<file path="src/rtl/vga_sync.sv">
// vga_sync: 640x480@60Hz VGA timing generator.
// Divides the system clock down to the pixel rate, runs the horizontal and
// vertical counters, and produces registered hsync/vsync/frame_tick plus a
// decoded video_on for the downstream graphics generator.
module vga_sync #(
  parameter int CLK_DIV   = 4,
  parameter int H_DISPLAY = 640,
  parameter int H_FRONT   = 16,
  parameter int H_RETRACE = 96,
  parameter int H_BACK    = 48,
  parameter int V_DISPLAY = 480,
  parameter int V_FRONT   = 10,
  parameter int V_RETRACE = 2,
  parameter int V_BACK    = 33,
  parameter bit SYNC_POL  = 1'b0
) (
  input  logic       clk,
  input  logic       reset,
  output logic       p_tick,
  output logic [9:0] pixel_x,
  output logic [9:0] pixel_y,
  output logic       video_on,
  output logic       hsync,
  output logic       vsync,
  output logic       frame_tick
);

  localparam int H_TOTAL = H_DISPLAY + H_FRONT + H_RETRACE + H_BACK;
  localparam int V_TOTAL = V_DISPLAY + V_FRONT + V_RETRACE + V_BACK;
  // A one-bit divider is kept for CLK_DIV=1 so the register never has zero width.
  localparam int DIV_W   = (CLK_DIV > 1) ? $clog2(CLK_DIV) : 1;

  localparam logic [DIV_W-1:0] DIV_MAX = DIV_W'(CLK_DIV - 1);
  localparam logic [9:0] H_MAX        = 10'(H_TOTAL - 1);
  localparam logic [9:0] V_MAX        = 10'(V_TOTAL - 1);
  localparam logic [9:0] H_VIS        = 10'(H_DISPLAY);
  localparam logic [9:0] V_VIS        = 10'(V_DISPLAY);
  localparam logic [9:0] H_SYNC_FIRST = 10'(H_DISPLAY + H_FRONT);
  localparam logic [9:0] H_SYNC_LAST  = 10'(H_DISPLAY + H_FRONT + H_RETRACE - 1);
  localparam logic [9:0] V_SYNC_FIRST = 10'(V_DISPLAY + V_FRONT);
  localparam logic [9:0] V_SYNC_LAST  = 10'(V_DISPLAY + V_FRONT + V_RETRACE - 1);

  logic [DIV_W-1:0] div_cnt;
  logic [DIV_W-1:0] div_next;
  logic [9:0]       x_next;
  logic [9:0]       y_next;
  logic             h_end;
  logic             v_end;
  logic             hsync_act_next;
  logic             vsync_act_next;

  assign h_end = (pixel_x == H_MAX);
  assign v_end = (pixel_y == V_MAX);

  // Next-state decode for the divider, counters and sync windows.
  // NOTE: every always_comb output gets a default first so no path leaves it unassigned (no latch).
  always_comb begin
    div_next = (div_cnt == DIV_MAX) ? '0 : div_cnt + 1'b1;
    x_next   = pixel_x;
    y_next   = pixel_y;
    if (p_tick) begin
      x_next = h_end ? 10'd0 : pixel_x + 10'd1;
      if (h_end) begin
        y_next = v_end ? 10'd0 : pixel_y + 10'd1;
      end
    end
    hsync_act_next = (x_next >= H_SYNC_FIRST) && (x_next <= H_SYNC_LAST);
    vsync_act_next = (y_next >= V_SYNC_FIRST) && (y_next <= V_SYNC_LAST);
  end

  // Timing state: syncs are registered from next-state counters so they line up with pixel_x/pixel_y.
  // NOTE: sequential state uses non-blocking assignments so all registers update from pre-edge values.
  always_ff @(posedge clk or negedge reset) begin
    if (!reset) begin
      div_cnt    <= '0;
      p_tick     <= 1'b0;
      pixel_x    <= 10'd0;
      pixel_y    <= 10'd0;
      hsync      <= ~SYNC_POL;
      vsync      <= ~SYNC_POL;
      frame_tick <= 1'b0;
    end else begin
      div_cnt    <= div_next;
      p_tick     <= (div_next == DIV_MAX);
      pixel_x    <= x_next;
      pixel_y    <= y_next;
      hsync      <= hsync_act_next ? SYNC_POL : ~SYNC_POL;
      vsync      <= vsync_act_next ? SYNC_POL : ~SYNC_POL;
      frame_tick <= p_tick & h_end & v_end;
    end
  end

  assign video_on = (pixel_x < H_VIS) && (pixel_y < V_VIS);

endmodule

</file>
<file path="config.mk">
export PLATFORM = asap7
export DESIGN_NAME = vga_sync
export DESIGN_NICKNAME = d
export VERILOG_FILES = /design/src/rtl/vga_sync.sv
export SDC_FILE = /design/constraint.sdc
export NUM_CORES = 1
export LEC_CHECK = 0
export BUFFER_PORTS_ARGS = -buffer_cell BUFx2_ASAP7_75t_R
export CAP_MARGIN = 20
export CORE_UTILIZATION = 30
export CORNER = TC
export CTS_CLUSTER_SIZE = 30
export DETAILED_ROUTE_END_ITERATION = 7
export GPL_TIMING_DRIVEN = 0
export HOLD_SLACK_MARGIN = 10.0
export PLACE_DENSITY = 0.55
export RECOVER_POWER = 25
export SLEW_MARGIN = 10
export SYNTH_ARGS = -nofsm -noshare
export SYNTH_HDL_FRONTEND = slang
export SYNTH_SLANG_ARGS = --single-unit
</file>
<file path="constraint.sdc">
# times in ps, capacitances in fF
create_clock -name clk -period 420 [get_ports clk]
set_input_delay 63 -clock clk [delete_from_list [all_inputs] [get_ports clk]]
set_output_delay 63 -clock clk [all_outputs]
set_load 10 [all_outputs]
</file>
<file path="asap7_excerpts/config.mk">
# From asap7/config.mk (excerpt)
# The design's config.mk overrides what is set with ?=.
export DONT_USE_CELLS          = *x1p*_ASAP7* *xp*_ASAP7*
export DONT_USE_CELLS          += SDF* ICG*
export IO_PLACER_H             ?= M4
export IO_PLACER_V             ?= M5
export PLACE_DENSITY ?= 0.60
export MIN_ROUTING_LAYER       ?= M2
export MIN_CLK_ROUTING_LAYER   ?= M4
export MAX_ROUTING_LAYER       ?= M7
</file>
<file path="asap7_excerpts/tech.lef">
# From asap7/lef/asap7_tech_1x_201209.lef (excerpt)
LAYER M1
  TYPE ROUTING ;
  DIRECTION VERTICAL ;
  PITCH 0.036 ;
  WIDTH 0.018 ;
END M1
LAYER M2
  TYPE ROUTING ;
  DIRECTION HORIZONTAL ;
  WIDTH 0.018 ;
  PITCH 0.045 0.036 ;
END M2
LAYER M3
  TYPE ROUTING ;
  DIRECTION VERTICAL ;
  PITCH 0.036 ;
  WIDTH 0.018 ;
END M3
LAYER M4
  TYPE ROUTING ;
  DIRECTION HORIZONTAL ;
  PITCH 0.048 ;
  WIDTH 0.024 ;
END M4
LAYER M5
  TYPE ROUTING ;
  DIRECTION VERTICAL ;
  PITCH 0.048 ;
  WIDTH 0.024 ;
END M5
LAYER M6
  TYPE ROUTING ;
  DIRECTION HORIZONTAL ;
  PITCH 0.064 ;
  WIDTH 0.032 ;
END M6
LAYER M7
  TYPE ROUTING ;
  DIRECTION VERTICAL ;
  PITCH 0.064 ;
  WIDTH 0.032 ;
  TYPE ROUTING ;
  DIRECTION VERTICAL ;
END M7
# From asap7/lef/asap7sc7p5t_28_R_1x_220121a.lef (excerpt)
SITE asap7sc7p5t
  CLASS CORE ;
  SIZE 0.054 BY 0.270 ;
END asap7sc7p5t
</file>
<file path="asap7_excerpts/setRC.tcl">
# From asap7/setRC.tcl (excerpt)
# kohm/um and fF/um, for estimates until the routed wires are extracted.
set_layer_rc -layer M2 -resistance 4.62311E-02 -capacitance 1.84542E-01
set_layer_rc -layer M3 -resistance 3.63251E-02 -capacitance 1.53955E-01
set_layer_rc -layer M4 -resistance 2.03083E-02 -capacitance 1.89434E-01
set_layer_rc -layer M5 -resistance 1.93005E-02 -capacitance 1.71593E-01
set_layer_rc -layer M6 -resistance 1.18619E-02 -capacitance 1.76146E-01
set_layer_rc -layer M7 -resistance 1.25311E-02 -capacitance 1.47030E-01
set_wire_rc -signal -resistance 3.23151E-02 -capacitance 1.73323E-01
set_wire_rc -clock -resistance 5.13971E-02 -capacitance 1.44549E-01
</file>
<file path="asap7_excerpts/cells.lib">
/* Parts of the Liberty data used for synthesis and timing (excerpt, values as in the source). It
   holds, for a selection of cell families, the type with the most instances after synthesis (run
   1). Some cells of the worst setup path after layout (run 1) are included. Some of that path's
   arcs have their delay table, with only the index points near the path's slews and loads. Where
   several tables fit an arc's edges, the slowest sets its delay; tables that set no delay on this
   path are left out. Further tables are examples, with their first few index points only. All files
   have the units and conditions of the first. Other cells, attributes and tables are omitted. */
/* asap7/lib/NLDM/asap7sc7p5t_INVBUF_RVT_TT_nldm_220122.lib.gz */
library (asap7sc7p5t_INVBUF_RVT_TT_nldm_211120) {
  delay_model : table_lookup;
  capacitive_load_unit (1,ff);
  leakage_power_unit : "1pW";
  time_unit : "1ps";
  voltage_unit : "1V";
  input_threshold_pct_fall : 50;
  input_threshold_pct_rise : 50;
  nom_temperature : 25;
  nom_voltage : 0.7;
  output_threshold_pct_fall : 50;
  output_threshold_pct_rise : 50;
  slew_lower_threshold_pct_fall : 10;
  slew_lower_threshold_pct_rise : 10;
  slew_upper_threshold_pct_fall : 90;
  slew_upper_threshold_pct_rise : 90;
  operating_conditions (PVT_0P7V_25C) {
    process : 1;
    temperature : 25;
    voltage : 0.7;
  }
  lu_table_template (delay_template_7x7_x1) {
    variable_1 : input_net_transition;
    variable_2 : total_output_net_capacitance;
  }
  cell (BUFx3_ASAP7_75t_R) {
    area : 0.08748;
    pin (Y) {
      direction : output;
      function : "A";
      timing () {
        related_pin : "A";
        timing_sense : positive_unate;
        timing_type : combinational;
        cell_fall (delay_template_7x7_x1) {
          index_1 ("10, 20");
          index_2 ("1.44, 2.88");
          values ( \
            "18.3329, 20.5664", \
            "22.0225, 24.2364" \
          );
        }
      }
    }
    pin (A) {
      direction : input;
      capacitance : 0.62959;
    }
  }
  cell (BUFx6f_ASAP7_75t_R) {
    area : 0.1458;
    pin (Y) {
      direction : output;
      function : "A";
      timing () {
        related_pin : "A";
        timing_sense : positive_unate;
        timing_type : combinational;
        cell_fall (delay_template_7x7_x1) {
          index_1 ("5, 10, 20");
          index_2 ("5.76, 11.52, 23.04");
          values ( \
            "18.1043, 21.8641, 28.5753", \
            "19.9362, 23.7036, 30.4251", \
            "23.4789, 27.2467, 33.9522" \
          );
        }
      }
    }
    pin (A) {
      direction : input;
      capacitance : 1.20287;
    }
  }
  cell (INVx1_ASAP7_75t_R) {
    area : 0.04374;
    leakage_power () {
      value : 51.1588;
    }
    pin (Y) {
      direction : output;
      function : "!A";
    }
    pin (A) {
      direction : input;
      capacitance : 0.619928;
    }
  }
}
/* asap7/lib/NLDM/asap7sc7p5t_OA_RVT_TT_nldm_211120.lib.gz */
library (asap7sc7p5t_OA_RVT_TT_nldm_211120) {
  lu_table_template (delay_template_7x7_x1) {
    variable_1 : input_net_transition;
    variable_2 : total_output_net_capacitance;
  }
  cell (OA211x2_ASAP7_75t_R) {
    area : 0.11664;
    pin (Y) {
      direction : output;
      function : "(A1 * B * C) + (A2 * B * C)";
      timing () {
        related_pin : "B";
        timing_sense : positive_unate;
        timing_type : combinational;
        when : "(A1 * A2 * C)";
        cell_fall (delay_template_7x7_x1) {
          index_1 ("10, 20");
          index_2 ("1.44, 2.88");
          values ( \
            "36.8354, 40.8781", \
            "40.1358, 44.159" \
          );
        }
      }
    }
    pin (A1) {
      direction : input;
      capacitance : 0.488092;
    }
    pin (A2) {
      direction : input;
      capacitance : 0.516908;
    }
    pin (B) {
      direction : input;
      capacitance : 0.393812;
    }
    pin (C) {
      direction : input;
      capacitance : 0.404454;
    }
  }
}
/* asap7/lib/NLDM/asap7sc7p5t_SEQ_RVT_TT_nldm_220123.lib */
library (asap7sc7p5t_SEQ_RVT_TT_nldm_220123) {
  lu_table_template (delay_template_7x7) {
    variable_1 : input_net_transition;
    variable_2 : total_output_net_capacitance;
  }
  power_lut_template (passive_power_template_7x1) {
    variable_1 : input_transition_time;
  }
  cell (DFFASRHQNx1_ASAP7_75t_R) {
    area : 0.37908;
    leakage_power () {
      value : 288.555;
    }
    pin (QN) {
      direction : output;
      function : "IQN";
      timing () {
        related_pin : "CLK";
        timing_sense : non_unate;
        timing_type : rising_edge;
        cell_fall (delay_template_7x7) {
          index_1 ("40, 80, 160");
          index_2 ("2.88, 5.76, 11.52");
          values ( \
            "77.9739, 91.4094, 113.046", \
            "86.1947, 99.6339, 121.274", \
            "97.4044, 110.844, 132.466" \
          );
        }
      }
    }
    pin (CLK) {
      direction : input;
      capacitance : 0.462899;
      internal_power () {
        when : "(!D * !RESETN * !SETN * !QN)";
        rise_power (passive_power_template_7x1) {
          index_1 ("5, 10, 20");
          values ( \
            "0.267014, 0.264108, 0.259228" \
          );
        }
      }
    }
    pin (D) {
      direction : input;
      capacitance : 0.561679;
    }
    pin (RESETN) {
      direction : input;
      capacitance : 0.73979;
    }
    pin (SETN) {
      direction : input;
      capacitance : 1.07945;
    }
    ff (IQN,IQNN) {
      clear : "!SETN";
      clocked_on : "CLK";
      next_state : "!D";
      preset : "!RESETN";
    }
  }
}
/* asap7/lib/NLDM/asap7sc7p5t_SIMPLE_RVT_TT_nldm_211120.lib.gz */
library (asap7sc7p5t_SIMPLE_RVT_TT_nldm_211120) {
  lu_table_template (delay_template_7x7_x1) {
    variable_1 : input_net_transition;
    variable_2 : total_output_net_capacitance;
  }
  cell (OR2x2_ASAP7_75t_R) {
    area : 0.08748;
    pin (Y) {
      direction : output;
      function : "(A) + (B)";
      timing () {
        related_pin : "B";
        timing_sense : positive_unate;
        timing_type : combinational;
        cell_fall (delay_template_7x7_x1) {
          index_1 ("10, 20, 40, 80");
          index_2 ("1.44, 2.88");
          values ( \
            "24.0987, 27.5225", \
            "27.3217, 30.7461", \
            "33.2661, 36.7419", \
            "41.655, 45.286" \
          );
        }
      }
    }
    pin (A) {
      direction : input;
      capacitance : 0.506717;
    }
    pin (B) {
      direction : input;
      capacitance : 0.520764;
    }
  }
  cell (OR5x1_ASAP7_75t_R) {
    area : 0.11664;
    pin (Y) {
      direction : output;
      function : "(A) + (B) + (C) + (D) + (E)";
      timing () {
        related_pin : "B";
        timing_sense : positive_unate;
        timing_type : combinational;
        cell_fall (delay_template_7x7_x1) {
          index_1 ("10, 20");
          index_2 ("0.72, 1.44");
          values ( \
            "41.3453, 45.8883", \
            "43.4673, 48.015" \
          );
        }
      }
      timing () {
        related_pin : "E";
        timing_sense : positive_unate;
        timing_type : combinational;
        cell_fall (delay_template_7x7_x1) {
          index_1 ("40, 80");
          index_2 ("2.88, 5.76");
          values ( \
            "63.4548, 75.3126", \
            "68.4875, 80.4544" \
          );
        }
      }
    }
    pin (A) {
      direction : input;
      capacitance : 0.516661;
    }
    pin (B) {
      direction : input;
      capacitance : 0.469667;
    }
    pin (C) {
      direction : input;
      capacitance : 0.468006;
    }
    pin (D) {
      direction : input;
      capacitance : 0.468636;
    }
    pin (E) {
      direction : input;
      capacitance : 0.505944;
    }
  }
  cell (XNOR2x2_ASAP7_75t_R) {
    area : 0.16038;
    leakage_power () {
      value : 236.537;
    }
    pin (Y) {
      direction : output;
      function : "(A * B) + (!A * !B)";
    }
    pin (A) {
      direction : input;
      capacitance : 0.972655;
    }
    pin (B) {
      direction : input;
      capacitance : 0.940348;
    }
  }
}
</file>
# Use of the excerpt's cells after synthesis (run 1)
[synth_cells_by_type]
columns = ["lib_cell", "n", "total_area_um2"]
rows = [
  ["INVx1", 32, 1.400],
  ["DFFASRHQNx1", 26, 9.856],
  ["XNOR2x2", 9, 1.443],
  ["OR2x2", 7, 0.612],
  ["OR5x1", 4, 0.467],
  ["OA211x2", 2, 0.233],
  ["BUFx6f", 1, 0.146],
  ["BUFx3", 1, 0.087],
  ["types not in the excerpt (19)", 66, 6.969],
  ["all cells", 148, 21.214],
]

# Worst setup path after layout (run 1), arc by arc
# Extracted parasitics: loads include the wires, and delays are computed at the effective capacitance, not at the whole load.
[layout_launch]
path_kind = "register -> register"
launch_clock_arrival_ps = 49.8
[layout_path_arcs]
columns = ["lib_cell", "arc", "edges", "wire_delay_in_ps", "in_slew_ps", "fanout", "output_load_fF", "arc_delay_ps"]
rows = [
  ["DFFASRHQNx1", "CLK to QN", "rise to fall", 0.0, 43.0, 5, 3.82, 82.7],
  ["OR5x1", "E to Y", "fall to fall", 0.5, 45.9, 4, 3.05, 64.8],
  ["OR2x2", "B to Y", "fall to fall", 0.2, 33.7, 1, 1.22, 30.8],
  ["BUFx6f", "A to Y", "fall to fall", 0.0, 11.2, 10, 8.39, 21.7],
  ["OR5x1", "B to Y", "fall to fall", 0.9, 15.3, 1, 0.48, 41.0],
  ["OA211x2", "B to Y", "fall to fall", 0.0, 14.1, 1, 0.77, 36.3],
  ["BUFx3", "A to Y", "fall to fall", 0.1, 13.1, 2, 1.40, 19.4],
  ["OR4x1", "A to Y", "fall to fall", 0.0, 8.0, 1, 0.68, 32.0],
]
[layout_path_end]
t_arrival_ps = 380.3
t_required_ps = 470.8
slack_ps = 90.5

==> results.md, run 1 <==
* Worst Hold Slack at 21.3 ps
* Min-delay worst type: in -> async
* Area of the core at 67.8 µm²
* Wire per inst at 1.55 µm
* PostCTS Resize Cnt at 0
* Filler cells at 388
* Slew Viols, Final at 0
* TritonRoute pass-1 iters at 4
* H-tree Lvls at 1
* Congestion Overflow GR at 0
* CTS clk-pin slew, worst paths at 46 ps
* Worst-margin pin slew at 120 ps
* Core Rows at 30
* Layout area overhead at 24.2%
* Worst setup SP type: flip-flop
* Crit path to: vsync
* Clock latency on the worst-skew pair at 52 ps
* Sink Count at 26
* Setup violators final at 0
* Postcts setup bufs at 0
* Outcome: finished, final reports clean
* Root buf cell: BUFx2
* CP Class: reg -> reg
* Post-DP HPWL at 311 µm
* Max cap viols at 0
* Cts hold-fix bufs at 0
* Slew headroom at 62.4%
* #FFs+latches synth at 26
* Initial Utilization at 31.3%
* Post-Syn Instances at 148
* Crit share post-route at 78.5%
* Reg2reg end: vsync
* Max Clk Rate at 3030 MHz
* First-pass GRT wire length at 642 µm
* Die footprint at 108 µm²
* Io pins at 27
* Post-synth ARST share at 100%
* Port bufs at 26
* Sequential area share after synthesis at 46.5%
* Final hold vios at 0
* Req. time, crit path at 471 ps
* CP Capture Type: flip-flop
* Worst vdd rail ir drop at 0.00132 V
* Worst r2r path cells at 7
* FF/Latch Area at 9.86 µm²
* Main area contributors after synthesis: DFFASRHQNx1 (46%), XNOR2x2 (6.8%), INVx1 (6.6%), OR4x1 (4.3%), OR3x1 (3.3%)
* Final ANT Viol Nets at 0
* Yosys Warn Count at 1
* GRT Util Overall at 4.66%
* Total Routed Length at 407 µm
* Vias in the first global route at 1,370
* RR Startpoint: pixel_x[0]
* Worst EP arrival at 380 ps
* TNS Setup at 0 ps
* Largest net degree at the start of global routing at 27
* Tmin final at 330 ps
* Post-synth top area cell: DFFASRHQNx1
* Pleak at 20.6 nW
* # DRC at 0
* Placer congestion estimate at 0.526
* Synthesized area at 21.2 µm²
* RSZ-0062 raised after global routing: false
* Synth Flop Type: DFFASRHQNx1
* Die Wd at 10.4 µm
* Iteration-0 DRC Markers at 35
* CP max FO at 10
* Chip height at 10.4 µm
* Clk buf depth at 2
* Footprint of the multi-input gates at 9.54 µm²
* NumNets Final at 206
* Syn avg cell area at 0.143 µm²
* ANT cells at 0
* DR vias at 1,519
* DR vias/cell at 5.78
* Reg2reg setup slack at 90 ps
* Worst Setup SP: pixel_x[0]
* Power per cell area at 3200 mW/mm²
* Yosys top cell area share at 46.5%
* Synth cell types at 27
* CTS tree: built
* Layout cell share with drive strength beyond 1 at 31.5%
* Num CTS Buffers at 3
* Clock Skews at 5.19 ps
[per-layer routing]
| metal | track usage (%) | wire length [µm] | up-vias |
|---|---|---|---|
| M7 | 0 | 0 | - |
| M6 | 0 | 0 | 0 |
| M5 | 0.922 | 9 | 0 |
| M4 | 2.25 | 33 | 15 |
| M3 | 9.26 | 199 | 78 |
| M2 | 10.3 | 165 | 852 |
| M1 | - | - | 574 |
[kinds of logic after synthesis]
kind of cell              after synthesis  share of synthesized area, %
AOI/OAI and AO/OA                      14                          9.00
buffers and inverters                  36                          8.38
xor gates and xnor gates               11                          8.32
other                                   1                         0.206
DFF                                    26                          46.5
and+or+nand+nor                        60                          27.6
[metrics by stage]
step                instance area [µm²]  total power [mW]  utilization [%]  setup WS [ps]  instances
floorplan                          22.3            0.0469                -           94.9        173
global placement                   26.0            0.0485             38.3           94.8        259
CTS                                26.3            0.0853             38.9           89.7        263
finish                             26.3            0.0844             38.9           90.5        263
global route                       26.3            0.0873             38.9           81.6        263
detailed placement                 26.0            0.0485             38.3           93.9        259
[critical path: stages (launching register included)]
cell and delay (ps):
DFFASRHQNx1 83, OR5x1 65, OR2x2 31, BUFx6f 22, OR5x1 41, OA211x2 36, BUFx3 19, OR4x1 32
[final cells by class]
| cell class | count | area share (%) |
|---|---|---|
| Sequential cell | 26 | 37.4 |
| Multi-Input combinational cell | 85 | 36.2 |
| Timing Repair Buffer | 26 | 7.19 |
| Tap cell | 60 | 6.64 |
| Inverter | 32 | 5.31 |
| Tie cell | 26 | 4.32 |
| Clock buffer | 4 | 1.49 |
| Buffer | 4 | 1.44 |
[synth_stat cells (2+ instances only)]
cell	n
OA211x2	2
OA31x2	3
DFFASRHQNx1	26
AO21x1	3
OR5x1	4
OR2x2	7
AND4x1	4
AND3x1	4
AND5x1	3
AOI21x1	3
OR4x1	9
XOR2x2	2
AND2x2	7
OR3x1	8
NOR3x1	2
NAND2x1	5
NOR2x1	6
BUFx2	2
INVx1	32
XNOR2x2	9
[placed cells by master, fill, tap and decap left out, drive strengths merged, types with 4 or more instances in the layout]
cell       Yosys  layout
AND2           7       7
AND3           4       4
AND4           4       4
BUF            4      34
DFFASRHQN     26      26
INV           32      32
NAND2          5       5
NOR2           6       6
OR2            7       7
OR3            8       8
OR4            9       9
OR5            4       4
TIEHI          1      26
XNOR2          9       9
[where the power goes]
| part | internal [mW] | switching, mW |
|---|---|---|
| Sequential | 0.0435 | 0 |
| Combinational | 0.000133 | 0.00308 |
| Clock | 0.0154 | 0.0222 |
[state kept, by name (all words and copies together) (netlist names)]
signal,cells
vsync,1
pixel_y,10
div_cnt,2
frame_tick,1
p_tick,1
hsync,1
pixel_x,10
[worst min path at each step]
stage / cells after the start / from / slack [ps] / endpoint
6_report: 1 / reset / 21 / pixel_y[6]
5_1_grt: 1 / reset / 22 / pixel_y[5]
4_1_cts: 1 / reset / 23 / pixel_y[6]
3_5_place_dp: 0 / div_cnt[0] / 51 / div_cnt[0]
3_3_place_gp: 0 / div_cnt[0] / 51 / div_cnt[0]
2_1_floorplan: 0 / reset / 36 / hsync
Power figures use the tool's default switching activity.
==> run 2, diff against run 1 <==
Settings changed: PLACE_DENSITY 0.55 to 0.56.
Clock period 420 ps to 300 ps, I/O delays scaled along.
==> results.md, run 2 (synthesis results as in run 1) <==
* Post-DP HPWL at 306 µm
* Worst r2r path cells at 6
* Final hold vios at 0
* Worst vdd rail ir drop at 0.00170 V
* # DRC at 0
* Reg2reg end: vsync
* Worst EP arrival at 347 ps
* RR Startpoint: pixel_x[3]
* Tmin final at 291 ps
* Layout cell share with drive strength beyond 1 at 36.6%
* Slew headroom at 62.9%
* Power per cell area at 4030 mW/mm²
* First-pass GRT wire length at 673 µm
* Num CTS Buffers at 3
* Post-DP Area at 26.0 µm²
* FF/Latch Area at 9.86 µm²
* Iteration-0 DRC Markers at 21
* Io pins at 27
* GRT Util Overall at 4.85%
* DR vias at 1,519
* Min-delay worst type: in -> async
* Non-Filler Instances at 276
* Req. time, crit path at 356 ps
* Overall power at 0.111 mW
* Crit share post-route at 97.0%
* ANT cells at 0
* Final ANT Viol Nets at 0
* Root buf cell: BUFx2
* Chip height at 10.4 µm
* Placed cell count at 259
* Most frequent cells in the layout: INVx1 (30), BUFx2 (30), DFFASRHQNx1 (26), TIEHIx1 (26), BUFx3 (15)
* Clock Skews at 4.81 ps
* Die Wd at 10.4 µm
* Clk buf depth at 2
* Clock latency on the worst-skew pair at 52 ps
* Largest net degree at the start of global routing at 27
* Filler cells at 386
* Congestion Overflow GR at 0
* Max cap viols at 0
* Area of the core at 67.8 µm²
* Max Clk Rate at 3440 MHz
* Pleak at 23.4 nW
* Worst-margin pin slew at 119 ps
* Die footprint at 108 µm²
* GR Util M2 at 11.8%
* DR vias/cell at 5.50
* Reg2reg setup slack at 9 ps
* Layout area overhead at 29.7%
* Wire per inst at 1.51 µm
* CP Capture Type: flip-flop
* Initial Utilization at 31.3%
* Design area at 27.5 µm²
* CP Class: reg -> reg
* Outcome: finished, final reports clean
* NumNets Final at 219
* TritonRoute pass-1 iters at 3
* Core Rows at 30
* Placer congestion estimate at 0.528
* H-tree Lvls at 1
* Slew Viols, Final at 0
* Setup violators final at 0
* Sink Count at 26
* Total Routed Length at 418 µm
* CP max FO at 5
* Final setup margin at 8.89 ps
* Post-layout util at 40.6%
* Place WS at -22.5 ps
* Port bufs at 26
* TNS Setup at 0 ps
* Worst setup SP type: flip-flop
* RSZ-0062 raised after global routing: false
* CTS tree: built
* Biggest regs: pixel_x: 10 flops, pixel_y: 10 flops, div_cnt: 2 flops
* Vias in the first global route at 1,411
* CTS clk-pin slew, worst paths at 48 ps
* Worst Hold Slack at 17.7 ps
* Grt M3 use at 8.92%
* Footprint of the multi-input gates at 9.62 µm²
* M4 Use GR at 1.70%
* Most Crowded Layer GR: M2
[run 2: repair_timing]
item                                   4_1_cts  5_1_grt
gates resized for setup                      3        1
setup buffers                                7        7
pin swaps                                    1        3
endpoints found under the hold margin       24        0
setup endpoints to repair                    1        2
hold buffers                                 1        0
[run 2: worst max-delay path by stage]
stage | endpoint | startpoint | slack [ps] | cells past startpoint
final | vsync | pixel_x[3] | 9 | 6
after global routing | vsync | pixel_x[1] | 3 | 6
after CTS | vsync | pixel_y[1] | 1 | 6
after detailed placement | vsync | pixel_x[0] | -23 | 7
after global placement | vsync | pixel_x[0] | -23 | 7
after floorplan | vsync | pixel_x[0] | -10 | 7
[run 2: cell type report]
class	instances	area share, %
tie cells	26	4.13
multi-input cells	85	35.0
flip-flops and latches	26	35.8
repair buffers	41	11.6
clock buffers	3	0.795
well taps	60	6.36
plain buffers	2	0.848
clock inverters	1	0.265
inverters	32	5.19
[run 2: where the power goes]
group | internal, mW | switching (mW) | leakage (nW)
logic | 0.000352 | 0.00435 | 19.1
registers | 0.0609 | 0 | 4.00
clock network | 0.0119 | 0.0333 | 0.281
total | 0.0731 | 0.0377 | 23.4
[run 2: worst max-delay path: stages (launching register included)]
cell	delay [ps]
DFFASRHQNx1	75
OR5x1	63
OR2x6	34
BUFx3	20
OA31x2	26
OR4x1	38
OR4x1	38
[run 2: routing by layer]
metal	vias up	wire length [µm]
M1	600	-
M2	829	179
M3	73	197
M4	17	31
M5	0	11
M6	0	0
M7	-	0
==> run 3, diff against run 2 <==
Settings changed: REMOVE_ABC_BUFFERS set to 1.
==> results.md, run 3 (synthesis results as in run 1) <==
* RSZ-0062 raised after global routing: false
* Filler cells at 381
* Final hold vios at 0
* Commonest non-fill, non-tap cell in the layout: INVx1
* Wire per inst at 1.55 µm
* Total Routed Length at 415 µm
* Placed cell count at 255
* Min-delay worst type: in -> async
* Io pins at 27
* CP Class: reg -> reg
* Max Clk Rate at 3380 MHz
* Num CTS Buffers at 3
* DR vias/cell at 5.70
* Congestion Overflow GR at 0
* Place WS at -9.16 ps
* Power per cell area at 4100 mW/mm²
* Clock latency on the worst-skew pair at 52 ps
* CTS tree: built
* Crit share post-route at 98.7%
* Overall power at 0.109 mW
* Slew Viols, Final at 0
* CP Capture Type: flip-flop
* DR vias at 1,523
* Post-DP Area at 25.6 µm²
* Clk buf depth at 2
* Core Rows at 30
* TritonRoute pass-1 iters at 3
* CTS clk-pin slew, worst paths at 48 ps
* Worst EP arrival at 352 ps
* Placer congestion estimate at 0.537
* Biggest regs: pixel_x: 10 flops, pixel_y: 10 flops, div_cnt: 2 flops
* H-tree Lvls at 1
* Post-layout util at 39.4%
* Worst r2r path cells at 5
* Worst setup SP type: flip-flop
* Pleak at 21.3 nW
* Post-DP HPWL at 304 µm
* Layout area overhead at 25.8%
* TNS Setup at 0 ps
* Iteration-0 DRC Markers at 40
* Vias in the first global route at 1,403
* Setup violators final at 0
* Design area at 26.7 µm²
* Die Wd at 10.4 µm
* Port bufs at 26
* Chip height at 10.4 µm
* CP max FO at 10
* Worst-margin pin slew at 117 ps
* ANT cells at 0
* Root buf cell: BUFx2
* Max cap viols at 0
* Slew headroom at 63.4%
* Worst vdd rail ir drop at 0.00140 V
* FF/Latch Area at 9.86 µm²
* Non-Filler Instances at 267
* Footprint of the multi-input gates at 9.68 µm²
* Outcome: finished, final reports clean
* Sink Count at 26
* Tmin final at 296 ps
* GRT Util Overall at 4.73%
* Initial Utilization at 31.3%
* Final ANT Viol Nets at 0
* Final setup margin at 3.83 ps
* Clock Skews at 6.65 ps
* Largest net degree at the start of global routing at 27
* Die footprint at 108 µm²
* Req. time, crit path at 356 ps
* First-pass GRT wire length at 672 µm
* NumNets Final at 210
* Most frequent cells in the layout: INVx1 (32), BUFx2 (30), DFFASRHQNx1 (26), TIEHIx1 (26)
* Area of the core at 67.8 µm²
* Layout cell share with drive strength beyond 1 at 33.3%
* Worst Hold Slack at 16.7 ps
* # DRC at 0
==> run 3: cell types whose count changed in the layout (fill, tap and decap cells not counted), sizes merged <==
cell	change
BUF	-9
==> run 3: layer usage <==
layer / routed length, µm / track usage (%)
M7: 0 / 0
M6: 0 / 0
M5: 5 / 0.615
M4: 33 / 2.25
M3: 202 / 9.26
M2: 174 / 11.0
==> run 3: worst paths after layout <==
kind,slack [ps],startpoint,end
max,4,pixel_x[1],vsync
min,17,reset,pixel_y[4]
max reg2reg,4,pixel_x[1],vsync
min reg2reg,51,div_cnt[0],div_cnt[0]
max in group asynchronous,221,reset,hsync
min in group clk,51,div_cnt[0],div_cnt[0]
==> run 3: power breakdown <==
part,switching [mW],internal [mW]
registers,0,0.0609
clock network,0.0319,0.0119
logic,0.00435,0.000352
total,0.0363,0.0731
==> run 3: timing repair <==
action / CTS / global route
gates resized for setup: 2 / 0
setup buffers: 5 / 2
hold endpoints to repair: 24 / 0
hold buffers: 1 / 0
endpoints found under the setup margin: 2 / 2
==> run 3: final cells by class <==
| class | instances | share of cell area, % |
|---|---|---|
| timing repair buffer | 34 | 9.67 |
| tie | 26 | 4.26 |
| sequential | 26 | 36.9 |
| tap | 60 | 6.55 |
| clock inverter | 1 | 0.273 |
| clock buffer | 3 | 0.819 |
| inverter | 32 | 5.24 |
| multi-input combinational | 85 | 36.3 |
==> run 3: worst max-delay path, cell delays in order (launching register included) <==
cell	delay (ps)
DFFASRHQNx1	73
OR5x1	69
OR2x6	40
OR5x1	42
OA211x2	39
OR4x1	34
